The PDK used here is ASAP7 with modified .lib files: the timing, capacitance and power values were changed, while the .lef, .gds and wire RC files are unchanged. All results below are for the modified .lib, and differ from what the original PDK gives.

<file path="config.mk">
export PLATFORM = asap7
export DESIGN_NAME = regfile_sb
export DESIGN_NICKNAME = d
export VERILOG_FILES = /design/src/rtl/regfile_pkg.sv /design/src/rtl/regfile_scoreboard.sv /design/src/rtl/regfile_sb.sv
export SDC_FILE = /design/constraint.sdc
export NUM_CORES = 2
export LEC_CHECK = 0
export BC_NLDM_LIB_FILES = /design/modified/asap7sc7p5t_AO_RVT_FF_nldm_211120.lib /design/modified/asap7sc7p5t_INVBUF_RVT_FF_nldm_220122.lib /design/modified/asap7sc7p5t_OA_RVT_FF_nldm_211120.lib /design/modified/asap7sc7p5t_SIMPLE_RVT_FF_nldm_211120.lib /design/modified/asap7sc7p5t_SEQ_RVT_FF_nldm_220123.lib
export BUFFER_PORTS_ARGS = -buffer_cell BUFx4_ASAP7_75t_R
export CELL_PAD_IN_SITES_DETAIL_PLACEMENT = 0
export CELL_PAD_IN_SITES_GLOBAL_PLACEMENT = 1
export CORE_ASPECT_RATIO = 0.9
export CORE_MARGIN = 1.2
export CORE_UTILIZATION = 51
export CORNER = BC
export DETAILED_ROUTE_END_ITERATION = 10
export PLACE_DENSITY_LB_ADDON = 0.1
export SYNTH_ARGS = -nofsm -noshare
export SYNTH_HDL_FRONTEND = slang
export SYNTH_SLANG_ARGS = --single-unit
</file>
<file path="constraint.sdc">
# times in ps, capacitances in fF
create_clock -name clk -period 960 [get_ports clk]
set_input_delay 192 -clock clk [delete_from_list [all_inputs] [get_ports clk]]
set_output_delay 192 -clock clk [all_outputs]
set_load 10 [all_outputs]
</file>
<file path="src/rtl/regfile_pkg.sv">
// Shared constants and types for the register file with write-pending scoreboard.
package regfile_pkg;

  localparam int unsigned DEFAULT_DATA_W = 32;
  localparam int unsigned DEFAULT_ADDR_W = 5;

  // Hardwired-zero register index
  localparam int unsigned ZERO_REG = 0;

  typedef logic [DEFAULT_DATA_W-1:0] reg_word_t;

endpackage

</file>
<file path="src/rtl/regfile_scoreboard.sv">
// Write-pending scoreboard: busy vector, pending count, orphan-writeback pulse and
// per-port busy lookup.
module regfile_scoreboard
  import regfile_pkg::*;
#(
  parameter int unsigned ADDR_W = DEFAULT_ADDR_W,
  parameter int unsigned NRD    = 2
) (
  input  logic                  clk,
  input  logic                  reset,
  input  logic [NRD*ADDR_W-1:0] rd_addr,
  output logic [NRD-1:0]        rd_busy,
  input  logic                  wr_en,
  input  logic [ADDR_W-1:0]     wr_addr,
  input  logic                  iss_en,
  input  logic [ADDR_W-1:0]     iss_addr,
  output logic [ADDR_W:0]       busy_cnt,
  output logic                  wb_orphan
);

  localparam int Depth = 2 ** ADDR_W;
  localparam logic [ADDR_W-1:0] ZeroAddr = ADDR_W'(ZERO_REG);

  logic [Depth-1:0] busy_q, busy_d;
  logic [ADDR_W:0]  cnt_q, cnt_d;
  logic             orphan_q, orphan_d;
  logic             wr_valid, iss_valid;

  assign wr_valid  = wr_en && (wr_addr != ZeroAddr);
  assign iss_valid = iss_en && (iss_addr != ZeroAddr);

  always_comb begin
    busy_d = busy_q;
    // Clear before set so a same-cycle issue to the written register wins.
    if (wr_valid) busy_d[wr_addr] = 1'b0;
    if (iss_valid) busy_d[iss_addr] = 1'b1;
    orphan_d = wr_valid && !busy_q[wr_addr];
    cnt_d = '0;
    for (int i = 0; i < Depth; i++) begin
      cnt_d = cnt_d + {{ADDR_W{1'b0}}, busy_d[i]};
    end
  end

  always_ff @(posedge clk) begin
    if (reset) begin
      busy_q   <= '0;
      cnt_q    <= '0;
      orphan_q <= 1'b0;
    end else begin
      busy_q   <= busy_d;
      cnt_q    <= cnt_d;
      orphan_q <= orphan_d;
    end
  end

  for (genvar g = 0; g < NRD; g++) begin : g_lookup
    assign rd_busy[g] = busy_q[rd_addr[g*ADDR_W +: ADDR_W]];
  end

  assign busy_cnt  = cnt_q;
  assign wb_orphan = orphan_q;

endmodule

</file>
<file path="src/rtl/regfile_sb.sv">
// Multi-port register file with integrated write-pending scoreboard; r0 reads as zero.
// Optional same-cycle write-to-read bypass enabled by defining REGFILE_BYPASS_EN.
module regfile_sb
  import regfile_pkg::*;
#(
  parameter int unsigned DATA_W = DEFAULT_DATA_W,
  parameter int unsigned ADDR_W = DEFAULT_ADDR_W,
  parameter int unsigned NRD    = 2
) (
  input  logic                  clk,
  input  logic                  reset,
  input  logic [NRD*ADDR_W-1:0] rd_addr,
  output logic [NRD*DATA_W-1:0] rd_data,
  output logic [NRD-1:0]        rd_busy,
  input  logic                  wr_en,
  input  logic [ADDR_W-1:0]     wr_addr,
  input  logic [DATA_W-1:0]     wr_data,
  input  logic                  iss_en,
  input  logic [ADDR_W-1:0]     iss_addr,
  output logic [ADDR_W:0]       busy_cnt,
  output logic                  wb_orphan
);

  localparam int Depth = 2 ** ADDR_W;
  localparam logic [ADDR_W-1:0] ZeroAddr = ADDR_W'(ZERO_REG);

  logic [DATA_W-1:0] regs_q [Depth];
  logic [NRD-1:0]    sb_busy;
  logic              wr_valid;

  assign wr_valid = wr_en && (wr_addr != ZeroAddr);

  always_ff @(posedge clk) begin
    if (reset) begin
      for (int i = 0; i < Depth; i++) begin
        regs_q[i] <= '0;
      end
    end else if (wr_valid) begin
      regs_q[wr_addr] <= wr_data;
    end
  end

  regfile_scoreboard #(
    .ADDR_W (ADDR_W),
    .NRD    (NRD)
  ) u_scoreboard (
    .clk       (clk),
    .reset     (reset),
    .rd_addr   (rd_addr),
    .rd_busy   (sb_busy),
    .wr_en     (wr_en),
    .wr_addr   (wr_addr),
    .iss_en    (iss_en),
    .iss_addr  (iss_addr),
    .busy_cnt  (busy_cnt),
    .wb_orphan (wb_orphan)
  );

  for (genvar g = 0; g < NRD; g++) begin : g_rd
    logic [ADDR_W-1:0] addr;
    logic [DATA_W-1:0] data;
    logic              busy;

    assign addr = rd_addr[g*ADDR_W +: ADDR_W];

    always_comb begin
      data = (addr == ZeroAddr) ? '0 : regs_q[addr];
      busy = sb_busy[g];
`ifdef REGFILE_BYPASS_EN
      // Forward the writeback; busy reflects the post-edge state of the register.
      if (wr_valid && (addr == wr_addr)) begin
        data = wr_data;
        busy = iss_en && (iss_addr == wr_addr);
      end
`endif
    end

    assign rd_data[g*DATA_W +: DATA_W] = data;
    assign rd_busy[g]                  = busy;
  end

endmodule

</file>
<file path="asap7_excerpts/config.mk">
# From asap7/config.mk (excerpt)
# A value set with ?= is a default, which the design's own settings replace.
export DONT_USE_CELLS          = *x1p*_ASAP7* *xp*_ASAP7*
export DONT_USE_CELLS          += SDF* ICG*
export PLACE_DENSITY ?= 0.60
export MIN_ROUTING_LAYER       ?= M2
export MIN_CLK_ROUTING_LAYER   ?= M4
export MAX_ROUTING_LAYER       ?= M7
</file>
<file path="asap7_excerpts/tech.lef">
# From asap7/lef/asap7_tech_1x_201209.lef (excerpt)
LAYER M1
  TYPE ROUTING ;
  DIRECTION VERTICAL ;
  PITCH 0.036 ;
  WIDTH 0.018 ;
END M1
LAYER M2
  TYPE ROUTING ;
  DIRECTION HORIZONTAL ;
  WIDTH 0.018 ;
  PITCH 0.045 0.036 ;
END M2
LAYER M3
  TYPE ROUTING ;
  DIRECTION VERTICAL ;
  PITCH 0.036 ;
  WIDTH 0.018 ;
END M3
LAYER M4
  TYPE ROUTING ;
  DIRECTION HORIZONTAL ;
  PITCH 0.048 ;
  WIDTH 0.024 ;
END M4
LAYER M5
  TYPE ROUTING ;
  DIRECTION VERTICAL ;
  PITCH 0.048 ;
  WIDTH 0.024 ;
END M5
LAYER M6
  TYPE ROUTING ;
  DIRECTION HORIZONTAL ;
  PITCH 0.064 ;
  WIDTH 0.032 ;
END M6
LAYER M7
  TYPE ROUTING ;
  DIRECTION VERTICAL ;
  PITCH 0.064 ;
  WIDTH 0.032 ;
  TYPE ROUTING ;
  DIRECTION VERTICAL ;
END M7
# From asap7/lef/asap7sc7p5t_28_R_1x_220121a.lef (excerpt)
SITE asap7sc7p5t
  CLASS CORE ;
  SIZE 0.054 BY 0.270 ;
END asap7sc7p5t
</file>
<file path="asap7_excerpts/setRC.tcl">
# From asap7/setRC.tcl (excerpt)
# kohm/um and fF/um, for estimates until the routed wires are extracted.
set_layer_rc -layer M2 -resistance 4.62311E-02 -capacitance 1.84542E-01
set_layer_rc -layer M3 -resistance 3.63251E-02 -capacitance 1.53955E-01
set_layer_rc -layer M4 -resistance 2.03083E-02 -capacitance 1.89434E-01
set_layer_rc -layer M5 -resistance 1.93005E-02 -capacitance 1.71593E-01
set_layer_rc -layer M6 -resistance 1.18619E-02 -capacitance 1.76146E-01
set_layer_rc -layer M7 -resistance 1.25311E-02 -capacitance 1.47030E-01
set_wire_rc -signal -resistance 3.23151E-02 -capacitance 1.73323E-01
set_wire_rc -clock -resistance 5.13971E-02 -capacitance 1.44549E-01
</file>
<file path="asap7_excerpts/modified/cells.lib">
/* modified .lib: these are not the original PDK's values */
/* An excerpt, not the whole library; the values are the modified ones that the flow read. It holds,
   for a selection of cell families, the type with the most instances after synthesis. Some cells of
   the worst setup path after synthesis are included. Delay tables are given for some arcs of that
   path, cut to the rows and columns near its slews and loads. Of an arc's conditions, only those
   that set its delay on the path are kept. The other tables are samples, cut to their first index
   points. All files have the units and conditions of the first. Other cells, attributes and tables
   are omitted. */
/* /design/modified/asap7sc7p5t_AO_RVT_FF_nldm_211120.lib (modified) */
library (asap7sc7p5t_AO_RVT_FF_nldm_211120) {
  delay_model : table_lookup;
  capacitive_load_unit (1,ff);
  leakage_power_unit : "1pW";
  time_unit : "1ps";
  voltage_unit : "1V";
  input_threshold_pct_fall : 50;
  input_threshold_pct_rise : 50;
  nom_voltage : 0.77;
  output_threshold_pct_fall : 50;
  output_threshold_pct_rise : 50;
  slew_lower_threshold_pct_fall : 10;
  slew_lower_threshold_pct_rise : 10;
  slew_upper_threshold_pct_fall : 90;
  slew_upper_threshold_pct_rise : 90;
  lu_table_template (delay_template_7x7_x1) {
    variable_1 : input_net_transition;
    variable_2 : total_output_net_capacitance;
  }
  cell (AO21x1_ASAP7_75t_R) {
    area : 0.08748;
    leakage_power () {
      value : 184.534;
    }
    pin (Y) {
      direction : output;
      function : "(A1 * A2) + (B)";
    }
    pin (A1) {
      direction : input;
      capacitance : 0.508407;
      rise_capacitance : 0.508407;
      fall_capacitance : 0.50151;
    }
    pin (A2) {
      direction : input;
      capacitance : 0.520022;
      rise_capacitance : 0.520022;
      fall_capacitance : 0.519881;
    }
    pin (B) {
      direction : input;
      capacitance : 0.52026;
      rise_capacitance : 0.513991;
      fall_capacitance : 0.52026;
    }
  }
  cell (AO21x2_ASAP7_75t_R) {
    area : 0.10206;
    pin (Y) {
      direction : output;
      function : "(A1 * A2) + (B)";
      timing () {
        related_pin : "A2";
        timing_sense : positive_unate;
        timing_type : combinational;
        cell_fall (delay_template_7x7_x1) {
          index_1 ("5, 10, 20");
          index_2 ("1.44, 2.88, 5.76");
          values ( \
            "19.7465, 22.6632, 27.5073", \
            "21.3123, 24.2299, 29.0925", \
            "24.9069, 27.7851, 32.6205" \
          );
        }
      }
    }
    pin (A1) {
      direction : input;
      capacitance : 0.508101;
      rise_capacitance : 0.508101;
      fall_capacitance : 0.502584;
    }
    pin (A2) {
      direction : input;
      capacitance : 0.521158;
      rise_capacitance : 0.521095;
      fall_capacitance : 0.521158;
    }
    pin (B) {
      direction : input;
      capacitance : 0.521365;
      rise_capacitance : 0.515465;
      fall_capacitance : 0.521365;
    }
  }
}
/* /design/modified/asap7sc7p5t_INVBUF_RVT_FF_nldm_220122.lib (modified) */
library (asap7sc7p5t_INVBUF_RVT_FF_nldm_211120) {
  lu_table_template (delay_template_7x7_x1) {
    variable_1 : input_net_transition;
    variable_2 : total_output_net_capacitance;
  }
  cell (BUFx2_ASAP7_75t_R) {
    area : 0.0729;
    leakage_power () {
      value : 235.712;
    }
    pin (Y) {
      direction : output;
      function : "A";
    }
    pin (A) {
      direction : input;
      capacitance : 0.513567;
      rise_capacitance : 0.513567;
      fall_capacitance : 0.513268;
    }
  }
  cell (BUFx4f_ASAP7_75t_R) {
    area : 0.11664;
    pin (Y) {
      direction : output;
      function : "A";
      timing () {
        related_pin : "A";
        timing_sense : positive_unate;
        timing_type : combinational;
        cell_rise (delay_template_7x7_x1) {
          index_1 ("5, 10, 20");
          index_2 ("2.88, 5.76, 11.52, 23.04");
          values ( \
            "11.3551, 13.5013, 17.259, 24.4537", \
            "12.7657, 14.8773, 18.6627, 25.8531", \
            "15.1924, 17.3098, 21.0785, 28.2434" \
          );
        }
      }
    }
    pin (A) {
      direction : input;
      capacitance : 0.970055;
      rise_capacitance : 0.970055;
      fall_capacitance : 0.969557;
    }
  }
  cell (INVx1_ASAP7_75t_R) {
    area : 0.04374;
    leakage_power () {
      value : 72.408;
    }
    pin (Y) {
      direction : output;
      function : "!A";
      timing () {
        related_pin : "A";
        timing_sense : negative_unate;
        timing_type : combinational;
        cell_fall (delay_template_7x7_x1) {
          index_1 ("20, 40, 80, 160");
          index_2 ("0.72, 1.44, 2.88");
          values ( \
            "6.54843, 8.94098, 12.6358", \
            "8.2289, 11.4547, 16.451", \
            "10.2134, 14.542, 21.1385", \
            "12.3585, 18.1323, 26.9834" \
          );
        }
      }
    }
    pin (A) {
      direction : input;
      capacitance : 0.683716;
      rise_capacitance : 0.683678;
      fall_capacitance : 0.683716;
    }
  }
}
/* /design/modified/asap7sc7p5t_OA_RVT_FF_nldm_211120.lib (modified) */
library (asap7sc7p5t_OA_RVT_FF_nldm_211120) {
  lu_table_template (delay_template_7x7_x1) {
    variable_1 : input_net_transition;
    variable_2 : total_output_net_capacitance;
  }
  power_lut_template (power_template_7x7_x1) {
    variable_1 : input_transition_time;
    variable_2 : total_output_net_capacitance;
  }
  cell (OA211x2_ASAP7_75t_R) {
    area : 0.11664;
    leakage_power () {
      value : 184.582;
    }
    pin (Y) {
      direction : output;
      function : "(A1 * B * C) + (A2 * B * C)";
      timing () {
        related_pin : "A1";
        timing_sense : positive_unate;
        timing_type : combinational;
        cell_rise (delay_template_7x7_x1) {
          index_1 ("5, 10");
          index_2 ("1.44, 2.88");
          values ( \
            "24.1988, 27.8044", \
            "25.9734, 29.4594" \
          );
        }
      }
      internal_power () {
        related_pin : "C";
        when : "(!A1 * A2 * B)";
        rise_power (power_template_7x7_x1) {
          index_1 ("5, 10, 20");
          index_2 ("1.44, 2.88");
          values ( \
            "0.200753, 0.206001", \
            "0.198891, 0.203962", \
            "0.196581, 0.200864" \
          );
        }
      }
    }
    pin (A1) {
      direction : input;
      capacitance : 0.497873;
      rise_capacitance : 0.493708;
      fall_capacitance : 0.497873;
    }
    pin (A2) {
      direction : input;
      capacitance : 0.524785;
      rise_capacitance : 0.524462;
      fall_capacitance : 0.524785;
    }
    pin (B) {
      direction : input;
      capacitance : 0.402056;
      rise_capacitance : 0.402056;
      fall_capacitance : 0.395868;
    }
    pin (C) {
      direction : input;
      capacitance : 0.41148;
      rise_capacitance : 0.41148;
      fall_capacitance : 0.404011;
    }
  }
}
/* /design/modified/asap7sc7p5t_SIMPLE_RVT_FF_nldm_211120.lib (modified) */
library (asap7sc7p5t_SIMPLE_RVT_FF_nldm_250407) {
  lu_table_template (delay_template_7x7) {
    variable_1 : input_net_transition;
    variable_2 : total_output_net_capacitance;
  }
  power_lut_template (power_template_7x7) {
    variable_1 : input_transition_time;
    variable_2 : total_output_net_capacitance;
  }
  cell (AND2x2_ASAP7_75t_R) {
    area : 0.08748;
    cell_leakage_power : 201.057;
    leakage_power () {
      value : 201.057;
    }
    pin (Y) {
      direction : output;
      function : "(A * B)";
      timing () {
        related_pin : "B";
        timing_sense : positive_unate;
        timing_type : combinational;
        cell_rise (delay_template_7x7) {
          index_1 ("5, 10, 20, 40");
          index_2 ("1.44, 2.88");
          values ( \
            "17.0265, 19.9649", \
            "18.7287, 21.6542", \
            "21.8486, 24.7726", \
            "25.974, 28.9571" \
          );
        }
      }
    }
    pin (A) {
      direction : input;
      capacitance : 0.531595;
      rise_capacitance : 0.531595;
      fall_capacitance : 0.520982;
    }
    pin (B) {
      direction : input;
      capacitance : 0.54239;
      rise_capacitance : 0.541571;
      fall_capacitance : 0.54239;
    }
  }
  cell (FAx1_ASAP7_75t_R) {
    area : 0.20412;
    cell_leakage_power : 417.384;
    leakage_power () {
      value : 417.384;
    }
    pin (CON) {
      direction : output;
      function : "(!A * !B) + (!A * !CI) + (!B * !CI)";
      timing () {
        related_pin : "CI";
        timing_sense : negative_unate;
        timing_type : combinational;
        when : "(A * !B)";
        cell_fall (delay_template_7x7) {
          index_1 ("5, 10, 20, 40, 80");
          index_2 ("0.72, 1.44");
          values ( \
            "16.0442, 20.4829", \
            "18.1604, 22.6336", \
            "22.404, 27.0186", \
            "28.1149, 34.198", \
            "35.3389, 43.238" \
          );
        }
      }
    }
    pin (SN) {
      direction : output;
      function : "(A * B * !CI) + (A * !B * CI) + (!A * B * CI) + (!A * !B * !CI)";
    }
    pin (A) {
      direction : input;
      capacitance : 1.55289;
      rise_capacitance : 1.55289;
      fall_capacitance : 1.55146;
    }
    pin (B) {
      direction : input;
      capacitance : 1.7039;
      rise_capacitance : 1.70142;
      fall_capacitance : 1.7039;
    }
    pin (CI) {
      direction : input;
      capacitance : 1.25498;
      rise_capacitance : 1.25327;
      fall_capacitance : 1.25498;
    }
  }
  cell (NAND2x1_ASAP7_75t_R) {
    area : 0.08748;
    cell_leakage_power : 106.613;
    leakage_power () {
      value : 106.613;
    }
    pin (Y) {
      direction : output;
      function : "(!A) + (!B)";
      timing () {
        related_pin : "B";
        timing_sense : negative_unate;
        timing_type : combinational;
        cell_fall (delay_template_7x7) {
          index_1 ("10, 20");
          index_2 ("1.44, 2.88");
          values ( \
            "9.89763, 13.6117", \
            "12.2492, 17.0033" \
          );
        }
      }
      internal_power () {
        related_pin : "B";
        rise_power (power_template_7x7) {
          index_1 ("5, 10, 20");
          index_2 ("0.72, 1.44, 2.88");
          values ( \
            "0.240863, 0.263341, 0.283908", \
            "0.219681, 0.239183, 0.261867", \
            "0.212193, 0.223859, 0.239511" \
          );
        }
      }
    }
    pin (A) {
      direction : input;
      capacitance : 0.992662;
      rise_capacitance : 0.992662;
      fall_capacitance : 0.961685;
    }
    pin (B) {
      direction : input;
      capacitance : 0.994106;
      rise_capacitance : 0.992625;
      fall_capacitance : 0.994106;
    }
  }
  cell (NOR2x1_ASAP7_75t_R) {
    area : 0.08748;
    cell_leakage_power : 127.068;
    leakage_power () {
      value : 127.068;
    }
    pin (Y) {
      direction : output;
      function : "(!A * !B)";
      timing () {
        related_pin : "A";
        timing_sense : negative_unate;
        timing_type : combinational;
        cell_rise (delay_template_7x7) {
          index_1 ("5, 10, 20");
          index_2 ("0.72, 1.44, 2.88");
          values ( \
            "7.41358, 9.47765, 13.5147", \
            "8.74522, 10.8752, 14.9324", \
            "10.4608, 13.0003, 17.5085" \
          );
        }
      }
    }
    pin (A) {
      direction : input;
      capacitance : 1.00228;
      rise_capacitance : 0.96853;
      fall_capacitance : 1.00228;
    }
    pin (B) {
      direction : input;
      capacitance : 1.01585;
      rise_capacitance : 1.01585;
      fall_capacitance : 1.01405;
    }
  }
  cell (OR3x1_ASAP7_75t_R) {
    area : 0.08748;
    cell_leakage_power : 170.368;
    leakage_power () {
      value : 170.368;
    }
    pin (Y) {
      direction : output;
      function : "(A) + (B) + (C)";
      timing () {
        related_pin : "A";
        timing_sense : positive_unate;
        timing_type : combinational;
        cell_rise (delay_template_7x7) {
          index_1 ("5, 10");
          index_2 ("0.72, 1.44");
          values ( \
            "7.98842, 9.65288", \
            "9.11376, 10.7803" \
          );
        }
      }
    }
    pin (A) {
      direction : input;
      capacitance : 0.549104;
      rise_capacitance : 0.549104;
      fall_capacitance : 0.548072;
    }
    pin (B) {
      direction : input;
      capacitance : 0.515077;
      rise_capacitance : 0.505226;
      fall_capacitance : 0.515077;
    }
    pin (C) {
      direction : input;
      capacitance : 0.542865;
      rise_capacitance : 0.531857;
      fall_capacitance : 0.542865;
    }
  }
  cell (XNOR2x2_ASAP7_75t_R) {
    area : 0.16038;
    cell_leakage_power : 310.274;
    leakage_power () {
      value : 310.274;
    }
    pin (Y) {
      direction : output;
      function : "(A * B) + (!A * !B)";
      timing () {
        related_pin : "B";
        timing_sense : non_unate;
        timing_type : combinational;
        cell_rise (delay_template_7x7) {
          index_1 ("5, 10, 20, 40, 80");
          index_2 ("1.44, 2.88, 5.76");
          values ( \
            "20.0776, 22.328, 26.3493", \
            "21.5305, 23.774, 27.8002", \
            "24.1385, 26.3805, 30.4098", \
            "27.7042, 29.9485, 33.9799", \
            "32.8533, 35.1093, 39.1413" \
          );
        }
      }
    }
    pin (A) {
      direction : input;
      capacitance : 0.844147;
      rise_capacitance : 0.839147;
      fall_capacitance : 0.844147;
    }
    pin (B) {
      direction : input;
      capacitance : 0.791185;
      rise_capacitance : 0.791185;
      fall_capacitance : 0.716209;
    }
  }
}
/* /design/modified/asap7sc7p5t_SEQ_RVT_FF_nldm_220123.lib (modified) */
library (asap7sc7p5t_SEQ_RVT_FF_nldm_220123) {
  lu_table_template (delay_template_7x7) {
    variable_1 : input_net_transition;
    variable_2 : total_output_net_capacitance;
  }
  power_lut_template (passive_power_template_7x1) {
    variable_1 : input_transition_time;
  }
  cell (DFFHQNx1_ASAP7_75t_R) {
    area : 0.2916;
    leakage_power () {
      value : 206.456;
    }
    pin (QN) {
      direction : output;
      function : "IQN";
      timing () {
        related_pin : "CLK";
        timing_sense : non_unate;
        timing_type : rising_edge;
        cell_rise (delay_template_7x7) {
          index_1 ("5, 10");
          index_2 ("0.72, 1.44");
          values ( \
            "39.8308, 43.7617", \
            "41.6868, 45.5708" \
          );
        }
      }
    }
    pin (CLK) {
      direction : input;
      capacitance : 0.568991;
      rise_capacitance : 0.564019;
      fall_capacitance : 0.568991;
      internal_power () {
        when : "(!D * !QN)";
        fall_power (passive_power_template_7x1) {
          index_1 ("5, 10");
          values ( \
            "0.948919, 0.94126" \
          );
        }
      }
    }
    pin (D) {
      direction : input;
      capacitance : 0.677272;
      rise_capacitance : 0.677272;
      fall_capacitance : 0.674989;
    }
    ff (IQN,IQNN) {
      clocked_on : "CLK";
      next_state : "!D";
    }
  }
}
</file>
The following results are with the modified .lib, not the original.
## After elaboration in Yosys (flattened, before gate mapping)

Memories as Yosys holds them, arrays and structs flattened.
Index checks and enable logic that the tools add are counted.

- Register bits after elaboration: 39
- Memories kept: 1
- Memory bits (writable): 1024
- Bits of input ports: 56
- Word-level logic and storage cells: 77

Memories:

| name | depth | width | read ports | clocked after memory_dff | write ports | RTL line | source |
|---|---|---|---|---|---|---|---|
| regs_q | 32 | 32 | 2 | 0 | 32 | regfile_sb.sv:27 | `logic [DATA_W-1:0] regs_q [Depth];` |

- Reduce and logical (&&, ||, !) cells: 11
- Bitwise operators: 3
- Add/sub/neg operators: 31
- Multiplexer cells: 22
- Order comparisons: 6

Operators with widths:

| operator | number |
|---|---|
| $add A6 B1 Y6 | 30 |
| $mux W32 | 5 |
| $and A32 B32 Y32 | 1 |
| $not A32 Y32 | 1 |
| $or A32 B32 Y32 | 1 |
| $reduce_or A32 Y1 | 1 |
| $lt A5 B6 Y1 const B | 4 |
| $bmux W1 S5 | 3 |
| $mux W1 | 11 |
| $demux W1 S5 | 2 |
| $ge A5 B1 Y1 const B | 2 |
| $logic_not A5 Y1 | 2 |
| $reduce_bool A5 Y1 | 2 |
| $logic_and A1 B1 Y1 | 5 |
| $mux W5 | 1 |
| $add A1 B1 Y2 | 1 |
| $logic_not A1 Y1 | 1 |

## Logic depth before layout (Yosys ltp)

- Word-level depth: 40
- Depth in mapped cells: 27
- Depth with buffers taken out: 24

## By module

A second synthesis with hierarchy kept.

- Cell total of the unflattened synthesis: 7615
- Area, all modules: 924.926 sq um

By module, submodules not included:

| module | cells an instance | area each (sq um) | instances |
|---|---|---|---|
| regfile_sb | 7165 | 874.844 | 1 |
| regfile_scoreboard | 450 | 50.082 | 1 |

## Worst setup path before layout

Ideal clock, no wire load.

- Kind: in2reg
- Start: in wr_addr[4]
- End: reg u_scoreboard.cnt_q[3], in the netlist u_scoreboard.busy_cnt[3]
- Library setup time: 17.9 ps
- Required time: 942.1 ps
- Path buffers: 3
- Stages: 26
- Path slack: 102.0 ps
- Data arrival time: 840.2 ps
- Path through: BUFx4f > AND2x2 > AND3x1 > BUFx3 > NAND2x1 > BUFx3 > AO21x2 > FAx1 > INVx1 > FAx1 > INVx1 > FAx1 > INVx1 > FAx1 > INVx1 > FAx1 > INVx1 > FAx1 > INVx1 > FAx1 > INVx1 > FAx1 > FAx1 > XNOR2x2 > XNOR2x2 > AND2x2

- Elaborated cells on any way between the ends: 43
- Those cells by class: add/sub: 31; order compare: 2; mux: 4; bitwise: 3; reduce/logical: 3

RTL lines:

| what | RTL line | source |
|---|---|---|
| start: declaration | regfile_sb.sv:16 | `input logic [ADDR_W-1:0] wr_addr,` |
| $lt A5 B6 Y1 (implied by the code) / $ge A5 B1 Y1 (equally long branches) | regfile_scoreboard.sv:35 | `if (wr_valid) busy_d[wr_addr] = 1'b0;` |
| $logic_and A1 B1 Y1 (implied by the code) | regfile_scoreboard.sv:35 |  |
| $mux W1 (implied by the code) | regfile_scoreboard.sv:35 |  |
| $demux W1 S5 | regfile_scoreboard.sv:35 |  |
| $not A32 Y32 (no source line) | - |  |
| $and A32 B32 Y32 (no source line) | - |  |
| $mux W32 (*) | regfile_scoreboard.sv:35 |  |
| $or A32 B32 Y32 (no source line) | - |  |
| $mux W32 (*) | regfile_scoreboard.sv:36 | `if (iss_valid) busy_d[iss_addr] = 1'b1;` |
| named net u_scoreboard.busy_d[26] | regfile_scoreboard.sv:24 | `logic [Depth-1:0] busy_q, busy_d;` |
| $add A6 B1 Y6 (*) (6 in a row) | regfile_scoreboard.sv:40 | `cnt_d = cnt_d + {{ADDR_W{1'b0}}, busy_d[i]};` |
| end signal: assignment | regfile_scoreboard.sv:51 | `cnt_q <= cnt_d;` |
| end: declaration | regfile_scoreboard.sv:25 | `logic [ADDR_W:0] cnt_q, cnt_d;` |

The timed path passes the listed nets; every way through them passes the cells marked *.
A chain may end at the register's enable or synchronous reset.

## Final worst setup path

- Start: in wr_addr[1]
- End: reg u_scoreboard.cnt_q[3], in the netlist u_scoreboard.busy_cnt[3]

- Longest elaborated chain between the ends: 40
- Elaborated cells on any way between the ends: 43
- Those cells by class: add/sub: 31; order compare: 2; mux: 4; bitwise: 3; reduce/logical: 3

Ends and longest elaborated chain:

| what | RTL line |
|---|---|
| $lt A5 B6 Y1 (implied by the code) / $ge A5 B1 Y1 (equally long branches) | regfile_scoreboard.sv:35 |
| $logic_and A1 B1 Y1 (implied by the code) | regfile_scoreboard.sv:35 |
| $mux W1 (implied by the code) | regfile_scoreboard.sv:35 |
| $demux W1 S5 | regfile_scoreboard.sv:35 |
| $not A32 Y32 (no source line) | - |
| $and A32 B32 Y32 (no source line) | - |
| $mux W32 (*) | regfile_scoreboard.sv:35 |
| $or A32 B32 Y32 (no source line) | - |
| $mux W32 (*) | regfile_scoreboard.sv:36 |
| $add A1 B1 Y2 | regfile_scoreboard.sv:40 |
| $add A6 B1 Y6 (29 in a row) | regfile_scoreboard.sv:40 |
| $add A6 B1 Y6 (*) | regfile_scoreboard.sv:40 |

Every way passes the cells marked *; elsewhere a longest branch is shown, timed or not.

## Use of the excerpt's cells after synthesis

Instances and area:

| cell type | number | area (sq um) |
|---|---|---|
| OA211x2 | 1566 | 182.658 |
| NAND2x1 | 1266 | 110.750 |
| DFFHQNx1 | 1030 | 300.348 |
| BUFx2 | 774 | 56.425 |
| AO21x1 | 658 | 57.562 |
| INVx1 | 596 | 26.069 |
| OR3x1 | 306 | 26.769 |
| AND2x2 | 192 | 16.796 |
| NOR2x1 | 103 | 9.010 |
| FAx1 | 23 | 4.695 |
| BUFx4f | 12 | 1.400 |
| XNOR2x2 | 4 | 0.642 |
| AO21x2 | 1 | 0.102 |
| types not in the excerpt (32) | 1030 | 127.021 |
| all cells | 7561 | 920.246 |

## Worst setup path after synthesis, arc by arc

Ideal clock, no wire load.

- Kind: in2reg
- Input arrival: 192.0 ps

Arc by arc:

| cell type | arc | edge in and out | slew at the input (ps) | fanout | output load (fF) | arc delay (ps) | output arrival (ps) |
|---|---|---|---|---|---|---|---|
| BUFx4f | A->Y | rise->rise | 0.0 | 9 | 6.26 | 12.5 | 204.5 |
| AND2x2 | B->Y | rise->rise | 11.5 | 3 | 1.66 | 19.6 | 224.1 |
| AND3x1 | C->Y | rise->rise | 10.6 | 1 | 0.62 | 20.5 | 244.6 |
| BUFx3 | A->Y | rise->rise | 10.0 | 8 | 8.13 | 18.3 | 262.8 |
| NAND2x1 | B->Y | rise->fall | 17.8 | 3 | 1.64 | 12.4 | 275.2 |
| BUFx3 | A->Y | fall->fall | 16.1 | 10 | 8.03 | 20.1 | 295.3 |
| AO21x2 | A2->Y | fall->fall | 15.2 | 2 | 2.25 | 24.8 | 320.1 |
| FAx1 | B->CON | fall->rise | 12.0 | 2 | 1.69 | 32.3 | 352.4 |
| FAx1 | CON->SN | rise->fall | 51.5 | 1 | 0.68 | 21.3 | 373.7 |
| INVx1 | A->Y | fall->rise | 30.0 | 1 | 1.70 | 12.7 | 386.4 |
| FAx1 | B->CON | rise->fall | 15.6 | 1 | 0.68 | 21.9 | 408.3 |
| FAx1 | CON->SN | fall->rise | 30.8 | 1 | 0.68 | 21.5 | 429.8 |
| (+8 left out) | - | - | - | - | - | - | - |
| FAx1 | CON->SN | rise->fall | 39.2 | 1 | 0.68 | 19.7 | 604.7 |
| INVx1 | A->Y | fall->rise | 33.1 | 1 | 1.25 | 11.6 | 616.3 |
| FAx1 | CI->CON | rise->fall | 14.0 | 1 | 0.68 | 19.6 | 635.9 |
| FAx1 | CON->SN | fall->rise | 33.2 | 1 | 0.68 | 22.1 | 658.0 |
| INVx1 | A->Y | rise->fall | 37.8 | 1 | 1.25 | 10.4 | 668.4 |
| FAx1 | CI->CON | fall->rise | 12.8 | 1 | 0.68 | 22.7 | 691.1 |
| INVx1 | A->Y | rise->fall | 40.4 | 1 | 1.55 | 11.9 | 703.0 |
| FAx1 | A->CON | fall->rise | 14.7 | 2 | 2.20 | 35.5 | 738.5 |
| FAx1 | CI->CON | rise->fall | 59.3 | 2 | 1.40 | 38.2 | 776.6 |
| XNOR2x2 | B->Y | fall->rise | 50.2 | 1 | 0.79 | 28.0 | 804.6 |
| XNOR2x2 | B->Y | rise->rise | 8.2 | 1 | 0.54 | 19.6 | 824.3 |
| AND2x2 | B->Y | rise->rise | 6.3 | 1 | 0.68 | 15.9 | 840.2 |

- Data arrival time: 840.2 ps
- Required time: 942.1 ps
- Path slack: 102.0 ps

The following results are with the modified .lib, not the original.
==> results.toml <==
[power]
power_density_mw_per_mm2 = 5032
ir_worst_vdd_uv = 2289
p_leak_nw = 1167

[clock_tree]
clk_latency_ps = 71
path_clk_slew_ps = 17
cts.sinks = 1030
cts_root_buffer = "BUFx16f"
clockBufferDepth = 3
hold_buffers = 0
htreeDepth = 3
cts_resized = 0
tritoncts = "built"
cts_setup_buffers = 0
numCtsBuffers = 66

[global_routing]
grt_pass1_vias = 61670
grt_max_degree = 182
grt_pass1_wl_microns = 42450
grtUsageTotal = 0.1769
grt_overflow = 0

[timing]
setup_viol = 0
slew_headroom = -0.02301
totalNegativeSetupSlack_ps = 0
fin_skew_ps = 3.900
tightest_slew_ps = 327.4
finalMaxSlewViolations = 24
rsz0062_at_grt = "no"
hold_violations = 0
period_minus_slack_ps = 844.6
fin_crit_sh = 0.8798
whs_ps = 56.86
fmax_ghz = 1.184

[synth]
synth_top_area_frac = 0.3264
synth_common_cells = "OA211x2 (1566), NAND2x1 (1266), DFFHQNx1 (1030), BUFx2 (774), AO21x1 (658)"
seq_area_frac_synth = 0.3264
yosys.cell_count.top_type = "OA211x2"
avgSynthCellArea_sq_um = 0.1217
synth_cell_types = 45
synthArstFlopShare = 0
yosysWarningCount = 1
synth_area_leader_cell = "DFFHQNx1"
ys_seq_elements = 1030
yosys-top-cells-area = "DFFHQNx1 (33%), OA211x2 (20%), NAND2x1 (12%)"
synth_fp_nets = 7640
syn-cell-area_sq_um = 920.2
syn_inst = 7561
synthFlopType = "DFFHQNx1"

[drt]
vias_per_cell = 10.25
avgRoutedWirePerCell_microns = 4.184
dr_total_vias = 76040
first_pass_iters = 6
drc_errors = 0
ant_nets = 0
dr.first_iter.drc_count = 2352
wl_microns = 31040

[floorplan]
die_y_microns = 42.70
core_sq_mm = 0.001787
die_w_microns = 47.18
rows = 148
die-area_sq_mm = 0.002014
initial_core_util = 0.5151
pin_count = 129

[cells_and_area]
fin_nets = 7076
diodes = 0
area_delta_synth_final_pct = 0.9902
fillers = 9255
drive_above_1_share = 0.3702
multi_input_area_sq_um = 528.2
ff_latch_area_sq_um = 300.3

[critical_path]
end_kind = "flop"
crit_type = "in -> reg"
cp.required_ps = 1016
critPathArrivalTime_ps = 901
start_kind = "primary input"
crit_fanout = 17

[place]
gp_congestion = 0.5840
hpwl_microns = 15980
io_buffer_count = 128

[hold_path]
worstHoldPathType = "reg -> reg"

[outcome]
violations = "max-slew violations"
status = "finished, violations left"

[job]
drv_cap = 0
flip-flops by register name (all words and copies together), names as in the netlist:
register                count
regs_q                    992
u_scoreboard.busy_cnt       6
u_scoreboard.busy_q        31
u_scoreboard.wb_orphan      1
power by group:
part           leakage [nW]  switching, mW  internal (mW)  total, mW
Combinational           836          0.380          0.256      0.636
Clock                  98.9          0.675           1.20       1.87
Sequential              233         0.0179           2.15       2.17
Total                  1170           1.07           3.60       4.68
worst max-delay path, stage by stage:
cell	delay, ps
BUFx4	21
INVx1	27
AND3x2	42
NAND2x2	10
AO32x1	33
FAx1	66
INVx1	15
FAx1	48
INVx1	13
FAx1	60
INVx1	15
FAx1	50
INVx1	13
FAx1	45
INVx1	13
FAx1	44
INVx1	11
FAx1	24
INVx1	12
FAx1	37
FAx1	40
XNOR2x2	28
XNOR2x2	20
AND2x2	16
logic make-up (layout without fill, tap and decap cells):
kind of cell,count (synthesis),count (layout),synth area share
AO/OA/AOI/OAI,2935,2935,0.3667
flip-flops,1030,1030,0.3264
XOR/XNOR,7,7,0.001220
AND/OR/NAND/NOR,2081,2081,0.1990
adder cells (fa/ha/maj),26,26,0.005529
buffers and inverters,1482,969,0.1011
stage by stage:
stage | setup WS, ps | util | area, sq um | std cells | total power, mW
floorplan | 102.0 | - | 920.2 | 7561 | 2.735
global placement | 49.01 | 0.4993 | 892.0 | 7298 | 2.851
detailed placement | 52.13 | 0.4993 | 892.0 | 7298 | 2.852
CTS | 137.1 | 0.5198 | 928.7 | 7417 | 4.656
global route | 93.39 | 0.5202 | 929.4 | 7419 | 4.729
finish | 115.4 | 0.5202 | 929.4 | 7419 | 4.677
placed cells by master, fill, tap and decap left out, drive strengths merged, types with 38 or more instances in the layout:
| master | count |
|---|---|
| OR3 | 306 |
| OAI21 | 144 |
| OA21 | 238 |
| BUF | 352 |
| INV | 615 |
| AOI221 | 38 |
| AND2 | 194 |
| NAND2 | 1273 |
| AO32 | 38 |
| AO21 | 659 |
| AND3 | 85 |
| NOR2 | 103 |
| AO221 | 94 |
| OR2 | 92 |
| OA211 | 1566 |
| DFFHQN | 1030 |
| AOI211 | 58 |
per-layer routing:
layer	GRT usage	up-vias	wire, microns
M7	0	-	3
M6	0	2	5
M5	0.02352	10	655
M4	0.05104	481	4392
M3	0.3639	6923	14970
M2	0.4203	43070	11010
M1	-	25560	-
area by class of cell:
type | instances | area share
Multi-Input combinational cell | 5049 | 0.5684
Sequential cell | 1030 | 0.3232
Clock buffer | 101 | 0.03749
Timing Repair Buffer | 251 | 0.02891
Inverter | 599 | 0.02844
Tap cell | 371 | 0.01164
Clock inverter | 18 | 0.001977
worst paths after layout:
| path | end | from | slack [ps] | cells after the start |
|---|---|---|---|---|
| setup / recovery | u_scoreboard.busy_cnt[3]$_SDFF_PP0_ | wr_addr[1] | 115 | 24 |
| hold reg to reg | regs_q[3][20]$_SDFFCE_PN0P_ | regs_q[3][20]$_SDFFCE_PN0P_ | 57 | 2 |
| hold / removal | regs_q[3][20]$_SDFFCE_PN0P_ | regs_q[3][20]$_SDFFCE_PN0P_ | 57 | 2 |
| setup reg to reg | u_scoreboard.busy_cnt[3]$_SDFF_PP0_ | u_scoreboard.busy_q[28]$_SDFF_PP0_ | 287 | 21 |
Note: power is estimated with default switching activity, not from simulation.
